**src/rtl/dmem_arb_pkg.sv**
```systemverilog
// dmem_arb_pkg: shared state encoding, owner IDs and field widths for dmem_arbiter.
package dmem_arb_pkg;
  localparam int F3W = 3;
  localparam logic OWN_CORE = 1'b0;
  localparam logic OWN_DMA = 1'b1;
  typedef enum logic [1:0] {IDLE, ACCESS, RESP} state_t;
endpackage

```
**src/rtl/dmem_rr_pick.sv**
```systemverilog
// dmem_rr_pick: two-way winner select; on a tie the requester that did not win last time wins.
module dmem_rr_pick
  import dmem_arb_pkg::*;
(
  input  logic c_req,
  input  logic d_req,
  input  logic last_owner,
  output logic winner
);
  assign winner = (c_req && d_req) ? ~last_owner : (c_req ? OWN_CORE : OWN_DMA);
endmodule

```
**src/rtl/dmem_arbiter.sv**
```systemverilog
// dmem_arbiter: shares one data memory port between the core and a DMA/loader, IDLE->ACCESS->RESP.
// DMEM_ARB_FIXED_PRIO_EN: core always wins ties and no last_owner pointer is kept.
module dmem_arbiter
  import dmem_arb_pkg::*;
#(
  parameter int BITSIZE = 32
) (
  input  logic               clock,
  input  logic               reset,
  input  logic               c_req,
  input  logic               c_we,
  input  logic [F3W-1:0]     c_funct3,
  input  logic [BITSIZE-1:0] c_addr,
  input  logic [BITSIZE-1:0] c_wdata,
  output logic               c_gnt,
  output logic               c_rvalid,
  output logic [BITSIZE-1:0] c_rdata,
  output logic               c_stall,
  input  logic               d_req,
  input  logic               d_we,
  input  logic [F3W-1:0]     d_funct3,
  input  logic [BITSIZE-1:0] d_addr,
  input  logic [BITSIZE-1:0] d_wdata,
  output logic               d_gnt,
  output logic               d_rvalid,
  output logic [BITSIZE-1:0] d_rdata,
  output logic               mem_read,
  output logic               mem_write,
  output logic [F3W-1:0]     mem_funct3,
  output logic [BITSIZE-1:0] mem_addr,
  output logic [BITSIZE-1:0] mem_wdata,
  input  logic [BITSIZE-1:0] mem_rdata
);
  state_t state;
  logic owner, we_q, last_owner, winner, grant, access, resp;
  logic [F3W-1:0] funct3_q;
  logic [BITSIZE-1:0] addr_q, wdata_q, rdata_q, rsp_data;
  dmem_rr_pick u_pick (
    .c_req(c_req),
    .d_req(d_req),
    .last_owner(last_owner),
    .winner(winner)
  );
`ifdef DMEM_ARB_FIXED_PRIO_EN
  assign last_owner = OWN_DMA;
`endif
  always_ff @(posedge clock) begin
    if (!reset) begin
      state <= IDLE;
      owner <= OWN_CORE;
      we_q <= 1'b0;
      funct3_q <= '0;
      addr_q <= '0;
      wdata_q <= '0;
      rdata_q <= '0;
`ifndef DMEM_ARB_FIXED_PRIO_EN
      last_owner <= OWN_DMA;
`endif
    end else begin
      case (state)
        IDLE: if (c_req || d_req) begin
          state <= ACCESS;
          owner <= winner;
          we_q <= (winner == OWN_DMA) ? d_we : c_we;
          funct3_q <= (winner == OWN_DMA) ? d_funct3 : c_funct3;
          addr_q <= (winner == OWN_DMA) ? d_addr : c_addr;
          wdata_q <= (winner == OWN_DMA) ? d_wdata : c_wdata;
`ifndef DMEM_ARB_FIXED_PRIO_EN
          last_owner <= winner;
`endif
        end
        ACCESS: begin
          state <= RESP;
          if (!we_q) rdata_q <= mem_rdata;
        end
        default: state <= IDLE;
      endcase
    end
  end
  // Grants are held off while reset is low so a requester never sees a grant that gets discarded.
  assign grant = (state == IDLE) && reset && (c_req || d_req);
  assign access = state == ACCESS;
  assign resp = state == RESP;
  assign c_gnt = grant && (winner == OWN_CORE);
  assign d_gnt = grant && (winner == OWN_DMA);
  assign mem_read = access && !we_q;
  assign mem_write = access && we_q && reset;
  assign mem_funct3 = access ? funct3_q : '0;
  assign mem_addr = access ? addr_q : '0;
  assign mem_wdata = access ? wdata_q : '0;
  assign rsp_data = we_q ? '0 : rdata_q;
  assign c_rvalid = resp && (owner == OWN_CORE);
  assign d_rvalid = resp && (owner == OWN_DMA);
  assign c_rdata = c_rvalid ? rsp_data : '0;
  assign d_rdata = d_rvalid ? rsp_data : '0;
  assign c_stall = c_req && !c_rvalid;
endmodule
```
**config.mk**
```make
export PLATFORM = ihp-sg13g2
export DESIGN_NAME = dmem_arbiter
export DESIGN_NICKNAME = d
export VERILOG_FILES = /design/src/rtl/dmem_arb_pkg.sv /design/src/rtl/dmem_rr_pick.sv /design/src/rtl/dmem_arbiter.sv
export SDC_FILE = /design/constraint.sdc
export NUM_CORES = 1
export LEC_CHECK = 0
export ABC_CLOCK_PERIOD_IN_PS = 3400
export BUFFER_PORTS_ARGS = -buffer_cell sg13g2_buf_1
export CORE_ASPECT_RATIO = 0.75
export CORE_MARGIN = 18
export CORE_UTILIZATION = 35
export CTS_CLUSTER_SIZE = 7
export DETAILED_ROUTE_END_ITERATION = 8
export GPL_TIMING_DRIVEN = 0
export HOLD_SLACK_MARGIN = 0.02
export SLEW_MARGIN = 10
export SYNTH_ARGS = -nofsm -noshare
export SYNTH_HDL_FRONTEND = slang
export SYNTH_HIERARCHICAL = 1
export SYNTH_SLANG_ARGS = --single-unit
```
**constraint.sdc**
```tcl
create_clock -name clock -period 3.4 [get_ports clock]
set_clock_uncertainty 0.15 [all_clocks]
set_input_delay 0.51 -clock clock [delete_from_list [all_inputs] [get_ports clock]]
set_output_delay 0.51 -clock clock [all_outputs]
set_load 0.01 [all_outputs]
```
**ihp-sg13g2_excerpts/config.mk**
```make
# From ihp-sg13g2/config.mk (excerpt)
# A value set with ?= is a default, which the design's own settings replace.
export DONT_USE_CELLS += \
sg13g2_lgcp_1 \
sg13g2_sighold \
sg13g2_slgcp_1 \
sg13g2_dfrbp_2
export MIN_ROUTING_LAYER    ?= Metal2
export MAX_ROUTING_LAYER    ?= Metal5
```
**ihp-sg13g2_excerpts/tech.lef**
```lef
# From ihp-sg13g2/lef/sg13g2_tech.lef (excerpt)
LAYER Metal1
  TYPE ROUTING ;
  DIRECTION HORIZONTAL ;
  PITCH 0.42 ;
  WIDTH 0.16 ;
END Metal1
LAYER Metal2
  TYPE ROUTING ;
  DIRECTION VERTICAL ;
  PITCH 0.48 ;
  WIDTH 0.20 ;
END Metal2
LAYER Metal3
  TYPE ROUTING ;
  DIRECTION HORIZONTAL ;
  PITCH 0.42 ;
  WIDTH 0.20 ;
END Metal3
LAYER Metal4
  TYPE ROUTING ;
  DIRECTION VERTICAL ;
  PITCH 0.48 ;
  WIDTH 0.20 ;
END Metal4
LAYER Metal5
  TYPE ROUTING ;
  DIRECTION HORIZONTAL ;
  PITCH 0.42 ;
  WIDTH 0.20 ;
END Metal5
# From ihp-sg13g2/lef/sg13g2_stdcell.lef (excerpt)
SITE CoreSite
  CLASS CORE ;
  SIZE 0.48 BY 3.78 ;
END CoreSite
```
**ihp-sg13g2_excerpts/setRC.tcl**
```tcl
# From ihp-sg13g2/setRC.tcl (excerpt)
# kohm/um and pF/um, for estimates until the routed wires are extracted.
set_layer_rc -layer Metal2 -resistance 2.53519E-03 -capacitance 1.69121E-04
set_layer_rc -layer Metal3 -resistance 1.54329E-03 -capacitance 1.82832E-04
set_layer_rc -layer Metal4 -resistance 6.31424E-04 -capacitance 1.66454E-04
set_layer_rc -layer Metal5 -resistance 6.84051E-04 -capacitance 8.57431E-05
set_wire_rc -signal -resistance 2.07259E-03 -capacitance 1.73072E-04
set_wire_rc -clock -resistance 2.48603E-03 -capacitance 1.44812E-04
```
**ihp-sg13g2_excerpts/cells.lib**
```liberty
/* Parts of the Liberty data used for synthesis and timing (excerpt, values as in the source). It
   holds, for a selection of cell families, the type with the most instances after synthesis of the
   first run. Some cells of the worst setup path after layout of the first run are included. Delay
   tables are given for some arcs of that path, cut to the rows and columns near its slews and
   loads. Other cells, attributes and tables are omitted. */
/* ihp-sg13g2/lib/sg13g2_stdcell_typ_1p20V_25C.lib */
library (sg13g2_stdcell_typ_1p20V_25C) {
  delay_model : table_lookup;
  capacitive_load_unit (1,pf);
  leakage_power_unit : "1pW";
  time_unit : "1ns";
  voltage_unit : "1V";
  input_threshold_pct_fall : 50;
  input_threshold_pct_rise : 50;
  nom_temperature : 25;
  nom_voltage : 1.2;
  output_threshold_pct_fall : 50;
  output_threshold_pct_rise : 50;
  slew_lower_threshold_pct_fall : 20;
  slew_lower_threshold_pct_rise : 20;
  slew_upper_threshold_pct_fall : 80;
  slew_upper_threshold_pct_rise : 80;
  operating_conditions (sg13g2_stdcell_typ_1p20V_25C) {
    process : 1;
    temperature : 25;
    voltage : 1.2;
  }
  lu_table_template (TIMING_DELAY_7x7ds1) {
    variable_1 : input_net_transition;
    variable_2 : total_output_net_capacitance;
  }
  cell (sg13g2_and2_1) {
    area : 9.072;
    cell_leakage_power : 137.61;
    pin (X) {
      direction : "output";
      function : "(A*B)";
      max_capacitance : 0.3;
      timing () {
        related_pin : "B";
        timing_sense : positive_unate;
        timing_type : combinational;
        cell_rise (TIMING_DELAY_7x7ds1) {
          index_1 ("0.174, 0.3294");
          index_2 ("0.001, 0.0234, 0.039");
          values ( \
            "0.12286, 0.19369, 0.237393", \
            "0.153264, 0.226618, 0.270243" \
          );
        }
      }
    }
    pin (A) {
      direction : "input";
      capacitance : 0.00254256;
    }
    pin (B) {
      direction : "input";
      capacitance : 0.00253612;
    }
  }
  cell (sg13g2_buf_1) {
    area : 7.2576;
    pin (X) {
      direction : "output";
      function : "A";
      max_capacitance : 0.3;
      timing () {
        related_pin : "A";
        timing_sense : positive_unate;
        timing_type : combinational;
        cell_rise (TIMING_DELAY_7x7ds1) {
          index_1 ("0.0186, 0.0966, 0.174");
          index_2 ("0.0234, 0.039, 0.0648, 0.108, 0.18");
          values ( \
            "0.115315, 0.158891, 0.230819, 0.350969, 0.551218", \
            "0.149228, 0.192875, 0.26469, 0.385024, 0.585176", \
            "0.170779, 0.214343, 0.286279, 0.406452, 0.606907" \
          );
        }
      }
    }
    pin (A) {
      direction : "input";
      capacitance : 0.00226339;
    }
  }
  cell (sg13g2_buf_2) {
    area : 9.072;
    pin (X) {
      direction : "output";
      function : "A";
      max_capacitance : 0.6;
      timing () {
        related_pin : "A";
        timing_sense : positive_unate;
        timing_type : combinational;
        cell_rise (TIMING_DELAY_7x7ds1) {
          index_1 ("0.174, 0.3294");
          index_2 ("0.001, 0.0468, 0.078");
          values ( \
            "0.117733, 0.190429, 0.234213", \
            "0.152792, 0.229717, 0.272788" \
          );
        }
      }
    }
    pin (A) {
      direction : "input";
      capacitance : 0.00261926;
    }
  }
  cell (sg13g2_buf_4) {
    area : 14.5152;
    pin (X) {
      direction : "output";
      function : "A";
      max_capacitance : 1.2;
      timing () {
        related_pin : "A";
        timing_sense : positive_unate;
        timing_type : combinational;
        cell_rise (TIMING_DELAY_7x7ds1) {
          index_1 ("0.0186, 0.0966");
          index_2 ("0.001, 0.0936");
          values ( \
            "0.0708627, 0.146472", \
            "0.112562, 0.189354" \
          );
        }
      }
    }
    pin (A) {
      direction : "input";
      capacitance : 0.00370215;
    }
  }
  cell (sg13g2_dfrbpq_1) {
    area : 48.9888;
    cell_leakage_power : 510.516;
    pin (Q) {
      direction : "output";
      function : "IQ";
      max_capacitance : 0.3;
      timing () {
        related_pin : "CLK";
        timing_sense : non_unate;
        timing_type : rising_edge;
        cell_rise (TIMING_DELAY_7x7ds1) {
          index_1 ("0.0186, 0.0966");
          index_2 ("0.001, 0.0234");
          values ( \
            "0.156312, 0.221556", \
            "0.193883, 0.259702" \
          );
        }
      }
    }
    pin (CLK) {
      direction : "input";
      capacitance : 0.00276968;
    }
    pin (D) {
      direction : "input";
      capacitance : 0.00141962;
    }
    pin (RESET_B) {
      direction : "input";
      capacitance : 0.00508666;
    }
    ff (IQ,IQN) {
      clear : "RESET_B'";
      clocked_on : "CLK";
      next_state : "D";
    }
  }
  cell (sg13g2_nor2b_1) {
    area : 9.072;
    pin (Y) {
      direction : "output";
      function : "!(A+!B_N)";
      max_capacitance : 0.3;
      timing () {
        related_pin : "B_N";
        timing_sense : positive_unate;
        timing_type : combinational;
        cell_rise (TIMING_DELAY_7x7ds1) {
          index_1 ("0.0186, 0.0966, 0.174");
          index_2 ("0.001, 0.0234");
          values ( \
            "0.0718906, 0.203199", \
            "0.105429, 0.236985", \
            "0.126989, 0.258726" \
          );
        }
      }
    }
    pin (A) {
      direction : "input";
      capacitance : 0.00292348;
    }
    pin (B_N) {
      direction : "input";
      capacitance : 0.00226593;
    }
  }
  cell (sg13g2_nor3_1) {
    area : 9.072;
    cell_leakage_power : 95.0841;
    pin (Y) {
      direction : "output";
      function : "!(A+B+C)";
      max_capacitance : 0.3;
    }
    pin (A) {
      direction : "input";
      capacitance : 0.00301098;
    }
    pin (B) {
      direction : "input";
      capacitance : 0.00302226;
    }
    pin (C) {
      direction : "input";
      capacitance : 0.00289876;
    }
  }
}
```
### The excerpt's cells in the synthesized netlist of the first run

Cells by type
* nor3_1: count 137, area 1242.9 um^2
* and2_1: count 133, area 1206.6 um^2
* dfrbpq_1: count 104, area 5094.8 um^2
* buf_2: count 47, area 426.4 um^2
* buf_1: count 19, area 137.9 um^2
* buf_4: count 5, area 72.6 um^2
* nor2b_1: count 3, area 27.2 um^2
* types not in the excerpt (15): count 263, area 3249.6 um^2
* total: count 711, area 11457.9 um^2

### Slew, load and delay along the final worst setup path of the first run

Extracted parasitics: loads include the wires, and delays are computed at the effective capacitance, not at the whole load.

* path kind: register -> output
* clock arrival at the launching flip-flop: 0.2962 ns

Arcs
* dfrbpq_1: arc CLK to Q, transitions rise to rise, wire delay to the input 0.0000 ns, input slew 0.0304 ns, fanout 5, output load 0.0170 pF, arc delay 0.2086 ns, arrival at the output 0.5047 ns
* nor2b_1: arc B_N to Y, transitions rise to rise, wire delay to the input 0.0001 ns, input slew 0.0768 ns, fanout 1, output load 0.0060 pF, arc delay 0.1264 ns, arrival at the output 0.6312 ns
* buf_4: arc A to X, transitions rise to rise, wire delay to the input 0.0001 ns, input slew 0.0742 ns, fanout 2, output load 0.0078 pF, arc delay 0.1062 ns, arrival at the output 0.7374 ns
* buf_1: arc A to X, transitions rise to rise, wire delay to the input 0.0001 ns, input slew 0.0278 ns, fanout 8, output load 0.0776 pF, arc delay 0.2686 ns, arrival at the output 1.0061 ns
* buf_2: arc A to X, transitions rise to rise, wire delay to the input 0.0036 ns, input slew 0.3192 ns, fanout 3, output load 0.0363 pF, arc delay 0.2088 ns, arrival at the output 1.2186 ns
* buf_1: arc A to X, transitions rise to rise, wire delay to the input 0.0002 ns, input slew 0.0893 ns, fanout 8, output load 0.0574 pF, arc delay 0.2402 ns, arrival at the output 1.4589 ns
* and2_1: arc B to X, transitions rise to rise, wire delay to the input 0.0013 ns, input slew 0.2379 ns, fanout 1, output load 0.0026 pF, arc delay 0.1403 ns, arrival at the output 1.6006 ns
* buf_1: arc A to X, transitions rise to rise, wire delay to the input 0.0000 ns, input slew 0.0302 ns, fanout 1, output load 0.0281 pF, arc delay 0.1331 ns, arrival at the output 1.7337 ns

* arrival: 1.7346 ns
* data required time: 2.7400 ns
* path slack: 1.0054 ns

==> key figures, run 1 <==
Die
  – Rows: 41
  – Die W: 245 microns
  – IO Count: 310
  – Core box area: 0.0323 sq mm
  – Initial Utilization: 35.5%
  – Total Die Area: 0.0472 sq mm
  – Die Ht: 193 microns
  – Tap cells: 0

Timing
  – Worst slew margin relative to its limit: 87.0%
  – Setup_tns: 0 ns
  – Setup ws final: 1.01 ns
  – RSZ-0062 raised after global routing: no
  – Final min period: 2.39 ns
  – Fin crit share: 70.4%
  – Worst slew pin tran: 0.326 ns
  – Max-fanout violation count: 1
  – Count of final setup violators: 0
  – Count of final hold-check violations: 0
  – Max Slew Vio Count: 0
  – Fmax: 0.418 GHz

Yosys
  – Ys Warns: 4
  – Synthesized area: 0.0115 sq mm
  – Mean Syn Cell Area: 16.1 sq um
  – Synth top area share: 44.5%
  – Sequential cell area fraction in the yosys report: 44.5%
  – Dominant cell type by area after synthesis: dfrbpq_1
  – Distinct cells, synth: 22
  – Mapped Cells: 711
  – Top cells by area, synth: dfrbpq_1 44%, nor3_1 11%, mux2_1 11%
  – Seq cells post-synth: 104

Critical path
  – Worst reg-to-reg path cell count: 7
  – Worst Path Buf+Inv: 5
  – CP most frequent cell: buf_1
  – CP Depth: 7
  – Worst path max stage delay: 0.27 ns
  – Critical Path RT: 2.74 ns
  – Critical Path AT: 1.73 ns
  – Crit start category: flip-flop
  – Setup crit end kind: output port
  – Top Family by Delay on Critical Path: buffers and inverters
  – Critical path cell sequence: nor2b_1 > buf_4 > buf_1 > buf_2 > buf_1 > and2_1 > buf_1
  – Crit path kind: flip-flop to output port
  – CP max FO: 8
  – Slowest CP cell: buf_1

Pwr
  – Maximum vdd drop: 3.14 mV
  – PwrDens: 219 mW/mm^2
  – P_leak: 1100 nW

Layout
  – Area grow syn2layout: 37.6%
  – Diode count: 0
  – # nets final: 1387
  – Most common cell after layout, fill and taps aside: buf_1
  – Non-Filler Instances: 1221
  – Most frequent cells in the layout: 401 x buf_1, 137 x nor3_1, 133 x and2_1
  – Share of layout cells above drive strength 1: 6.80%
  – Final Cell Area: 0.0158 sq mm

Global route
  – Global-route wire length before repair: 51.1 mm
  – Gr usage total: 9.59%
  – Initial antenna violation count: 0
  – GR Overflow Total: 0
  – Largest net degree at the start of global routing: 17
  – Vias in the first global route: 7105

Placement
  – DPL Wire Length: 28.9 mm
  – Placed Area: 0.0150 sq mm
  – Routability cong.: 0.603
  – PortBufs: 309
  – DP Worst Slack: 1.26 ns
  – Placed insts: 1196

CTS
  – TritonCTS clock tree: built
  – Clock Latency Late Sink: 0.30 ns
  – Clock slew seen by the registers of the worst setup and hold paths: 0.03 ns
  – H-Tree Level Count: 4
  – Root buf cell: buf_8
  – Post-cts hold buffer count: 0
  – Postcts setup bufs: 0
  – Longest Clk Path Bufs: 2
  – Clock Sinks: 104
  – Clock buffer count from CTS: 17
  – Cts repair resizes: 0

Detailed routing
  – Final ANT Viol Nets: 0
  – Metal4 wire len: 114 microns
  – DRT iter0 DRCs: 228
  – Metal3 routed WL: 16.4 mm
  – Vias: 6380
  – Routed Metal2 length: 17.9 mm
  – Final wirelength: 34.5 mm
  – Drc violations: 0
  – WL/cell: 28.2 microns
  – Via/cell ratio: 5.23
  – Router iterations before antenna repair: 4

Min path
  – Hold Path Class: flip-flop to flip-flop
  – Hold depth: 2

Run status
  – Failing checks: fanout limit
  – Status: finished, violations left

Flow run
  – Max-cap violations: 0
[Yosys cell counts]
master / count
a21oi_1: 101
and2_1: 133
buf_1: 19
buf_2: 47
buf_4: 5
buf_8: 9
dfrbpq_1: 104
inv_1: 2
inv_2: 1
mux2_1: 68
nand2b_1: 1
nand2b_2: 1
nand3_1: 2
nand3b_1: 32
nor2_1: 6
nor2b_1: 3
nor3_1: 137
nor3_2: 2
o21ai_1: 35
or2_1: 1
or2_2: 1
tiehi: 1
[where the power goes]
| part | total (mW) | switching, mW | internal, mW |
|---|---|---|---|
| logic | 0.524 | 0.283 | 0.240 |
| registers | 1.83 | 0.0379 | 1.80 |
| clock network | 1.09 | 0.378 | 0.711 |
| total | 3.45 | 0.699 | 2.75 |
[state kept, by name (all words and copies together) (netlist names)]
| signal | flops |
|---|---|
| funct3_q | 3 |
| we_q | 1 |
| owner | 1 |
| rdata_q | 32 |
| addr_q | 32 |
| wdata_q | 32 |
| state | 2 |
| last_owner | 1 |
[layout make-up]
cell class                 count  area, sq um
clock buffer                  17          749
multi-input combinational    523         5490
clock inverter                 8         43.5
tie                          104          755
fill                        1997        16500
timing repair buffer         382         2770
sequential                   104         5090
buffer                        80          849
inverter                       3         18.1
[final timing paths]
| kind | from | to | slack (ns) |
|---|---|---|---|
| setup / recovery | state[0] | mem_wdata[31] | 1.01 |
| hold / removal | funct3_q[1] | funct3_q[1] | 0.14 |
| setup reg to reg | state[0] | rdata_q[31] | 1.75 |
| hold reg to reg | funct3_q[1] | funct3_q[1] | 0.14 |
[kinds of logic (layout without fill, tap and decap cells)]
family | Yosys count | count (layout) | synth area share [%]
AND/OR/NAND/NOR | 319 | 319 | 26.4
AO/OA/AOI/OAI | 136 | 136 | 10.8
flip-flops | 104 | 104 | 44.5
buffers and inverters | 83 | 490 | 7.57
multiplexers | 68 | 68 | 10.8
other | 1 | 104 | 0.0633
[routing by layer]
layer   track usage, %  part of all wire (%)
Metal5               0                     0
Metal4         0.00949                  0.33
Metal3            16.8                    48
Metal2            22.2                    52
[worst min-delay path, cell delays in order (launching register included)]
cell,delay [ns]
dfrbpq_1,0.17
a21oi_1,0.04
nor3_1,0.04
[metrics by stage]
stage | hold WS [ns] | power, mW | utilization, %
final | 0.137 | 3.45 | 48.8
after global routing | 0.153 | 3.59 | 48.8
after global placement | 0.127 | 2.33 | 44.8
after detailed placement | 0.131 | 2.38 | 46.4
after floorplan | 0.119 | 2.17 | -
after CTS | 0.139 | 3.48 | 48.8
(Power assumes the default switching activity.)
==> run 2: changes to the inputs <==
--- a/config.mk
+++ b/config.mk
@@ -5,7 +5,8 @@
 export SDC_FILE = /design/constraint.sdc
 export NUM_CORES = 1
 export LEC_CHECK = 0
-export ABC_CLOCK_PERIOD_IN_PS = 3400
+export ABC_AREA = 1
+export ABC_CLOCK_PERIOD_IN_PS = 2060
 export BUFFER_PORTS_ARGS = -buffer_cell sg13g2_buf_1
 export CORE_ASPECT_RATIO = 0.75
 export CORE_MARGIN = 18
==> constraint.sdc (replaced) <==
create_clock -name clock -period 2.06 [get_ports clock]
set_clock_uncertainty 0.15 [all_clocks]
set_input_delay 0.309 -clock clock [delete_from_list [all_inputs] [get_ports clock]]
set_output_delay 0.309 -clock clock [all_outputs]
set_load 0.01 [all_outputs]
==> run 2 against run 1 <==
Compared with the run above: the flow still finishes with violations (fanout limit); register-to-register slack worse by 1.5 ns; cell count is 41% higher; sequential share of layout area decreased by 3.7 points; via count increased by 21%; wire length rose by 5.9%; synthesized area grew 18%; critical path type unchanged.
==> key figures, run 2 <==
Timing
  – Setup ws final: 0.152 ns (-0.853 ns)
  – Max-fanout violation count: 1 (unchanged)
  – Count of final setup violators: 0 (unchanged)
  – Final min period: 1.91 ns
  – Worst slew margin relative to its limit: 82.9% (-4.1 points)
  – RSZ-0062 raised after global routing: no
  – Worst slew pin tran: 0.429 ns (+0.104 ns)
  – Fmax: 0.524 GHz
  – Setup_tns: 0 ns (unchanged)
  – Max Slew Vio Count: 0 (unchanged)
  – Fin crit share: 92.6%
  – Count of final hold-check violations: 0 (unchanged)

Detailed routing
  – WL/cell: 21.2 microns (-25%)
  – Via/cell ratio: 4.49 (-14%)
  – Drc violations: 0 (unchanged)
  – Final wirelength: 36.5 mm (+5.9%)
  – Router iterations before antenna repair: 5 (+1)
  – DRT iter0 DRCs: 269 (+18%)
  – Vias: 7717 (+21%)
  – Final ANT Viol Nets: 0 (unchanged)

Die
  – Rows: 44 (+7.3%)
  – Die Ht: 206 microns (+6.9%)
  – Total Die Area: 0.0541 sq mm (+15%)
  – Initial Utilization: 35.8% (+0.35 points)
  – Core box area: 0.0376 sq mm (+16%)
  – IO Count: 310 (unchanged)
  – Die W: 263 microns (+7.2%)
  – Tap cells: 0 (unchanged)

Layout
  – Area grow syn2layout: 32.0%
  – Most frequent cells in the layout: 381 x buf_1, 340 x nand2_1, 282 x inv_1
  – Final Util: 47.3% (-1.5 points)
  – Register area: 0.00509 sq mm (unchanged)
  – Final Cell Area: 0.0178 sq mm (+13%)
  – Share of layout cells above drive strength 1: 5.64% (-1.2 points)
  – FILL cells: 2491 (+25%)
  – Multi-input gate area: 0.00578 sq mm (+5.3%)
  – Most common cell after layout, fill and taps aside: buf_1
  – Registers with the most flip-flops: addr_q x32, rdata_q x32, wdata_q x32
  – Diode count: 0 (unchanged)
  – # nets final: 1886 (+36%)

Yosys
  – Dominant cell type by area after synthesis: dfrbpq_1
  – Mapped Cells: 1215 (+71%)
  – Seq cells post-synth: 104 (unchanged)
  – Synth cell count leaders: 340 x nand2_1, 274 x inv_1, 272 x nor2_1
  – Count leader, synth: nand2_1
  – Synthesized area: 0.0135 sq mm (+18%)
  – Post-synth top flop: dfrbpq_1
  – Mean Syn Cell Area: 11.1 sq um (-31%)
  – Distinct cells, synth: 16 (-27%)
  – Sequential cell area fraction in the yosys report: 37.8% (-6.7 points)
  – Synth top area share: 37.8% (-6.7 points)
  – Top cells by area, synth: dfrbpq_1 38%, nand2_1 18%, nor2_1 15%
  – Ys Warns: 4 (unchanged)

CTS
  – Clock Sinks: 104 (unchanged)
  – Root buf cell: buf_8
  – Clock buffer count from CTS: 17 (unchanged)
  – Clock slew seen by the registers of the worst setup and hold paths: 0.03 ns (about the same)
  – Longest Clk Path Bufs: 2 (unchanged)
  – TritonCTS clock tree: built
  – Clock Latency Late Sink: 0.30 ns (about the same)
  – H-Tree Level Count: 4 (unchanged)

Pwr
  – P_leak: 1290 nW (+17%)
  – Overall Power: 5.95 mW (+72%)
  – Maximum vdd drop: 11.1 mV (+250%)
  – PwrDens: 334 mW/mm^2 (+53%)

Global route
  – Global-route wire length before repair: 54.6 mm (+6.9%)
  – Gr usage total: 8.91% (-0.69 points)
  – Largest net degree at the start of global routing: 17 (unchanged)
  – Vias in the first global route: 8081 (+14%)
  – Initial antenna violation count: 0 (unchanged)
  – GR Overflow Total: 0 (unchanged)

Placement
  – DP Worst Slack: -0.145 ns (-1.40 ns)
  – Routability cong.: 0.597 (-1.1%)
  – DPL Wire Length: 31.1 mm (+7.7%)
  – PortBufs: 308 (-0.32%)
  – Placed Area: 0.0170 sq mm (+13%)

Critical path
  – Critical Path AT: 1.45 ns (-0.28 ns)
  – Setup crit end kind: output port
  – Crit path kind: flip-flop to output port
  – CP max FO: 8 (unchanged)
  – Critical Path RT: 1.60 ns (-1.14 ns)
  – Crit start category: flip-flop

Run status
  – Failing checks: fanout limit
  – Status: finished, violations left

Flow run
  – Max-cap violations: 0 (unchanged)

Min path
  – Hold Path Class: primary input to flip-flop
run 2: cell count changes in the layout (fill, tap and decap cells not counted), sizes merged, moves of 73 or more:
cell   before  now
inv        11  285
nor2        6  274
a21oi     101    0
and2      133    0
nor3      139   66
nand2       0  344
run 2: kinds of logic (layout without fill, tap and decap cells):
logic type	after synthesis	count (layout)	share of synthesized area, %
buffers and inverters	352	754	19.2
and+or+nand+nor	758	758	42.9
other	1	104	0.0539
DFF	104	104	37.8
run 2: layout make-up:
type,instances,area share [%]
clock buffers,17,4.21
plain buffers,75,6.07
tie cells,104,4.24
inverters,277,8.51
flip-flops and latches,104,28.6
clock inverters,8,0.245
repair buffers,377,15.6
multi-input cells,758,32.5
run 2: per-layer routing:
metal | track usage, % | up-vias | wire length [microns]
Metal1 | - | 4397 | -
Metal2 | 20.4 | 3249 | 18400
Metal3 | 15.7 | 71 | 17500
Metal4 | 0.0324 | 0 | 630
Metal5 | 0 | - | 0
run 2: path summary, 6_finish.rpt:
check	from	endpoint	slack [ns]	cells after the start
min reg2reg	rdata_q[24]	rdata_q[24]	0.16	2
max	state[0]	d_gnt	0.15	11
min	mem_rdata[23]	rdata_q[23]	0.08	5
max reg2reg	last_owner	addr_q[23]	0.28	12
run 2: worst max-delay path, cell delays in order (launching register included):
cell and delay (ns):
dfrbpq_1 0.20, inv_2 0.05, nand2_2 0.05, nor2_2 0.07, buf_8 0.10, buf_8 0.07, buf_2 0.14, buf_8 0.11
buf_4 0.11, nand3_1 0.09, inv_1 0.05, buf_2 0.10
run 2: power breakdown:
group / switching (mW) / internal, mW
registers: 0.0409 / 3.00
logic: 0.616 / 0.477
clock network: 0.639 / 1.17
run 2: metrics by stage:
step / hold WS [ns] / cells
after global routing: 0.0561 / 1720
after floorplan: 0.133 / 1318
after global placement: 0.146 / 1626
after detailed placement: 0.149 / 1694
after CTS: 0.0444 / 1719
final: 0.0779 / 1720
run 2: repair_timing:
action	CTS	global route
setup buffers	0	1
pin swaps	1	1
resized for setup	10	3
endpoints found under the hold margin	0	0
hold buffers	0	0
endpoints found under the setup margin	10	3
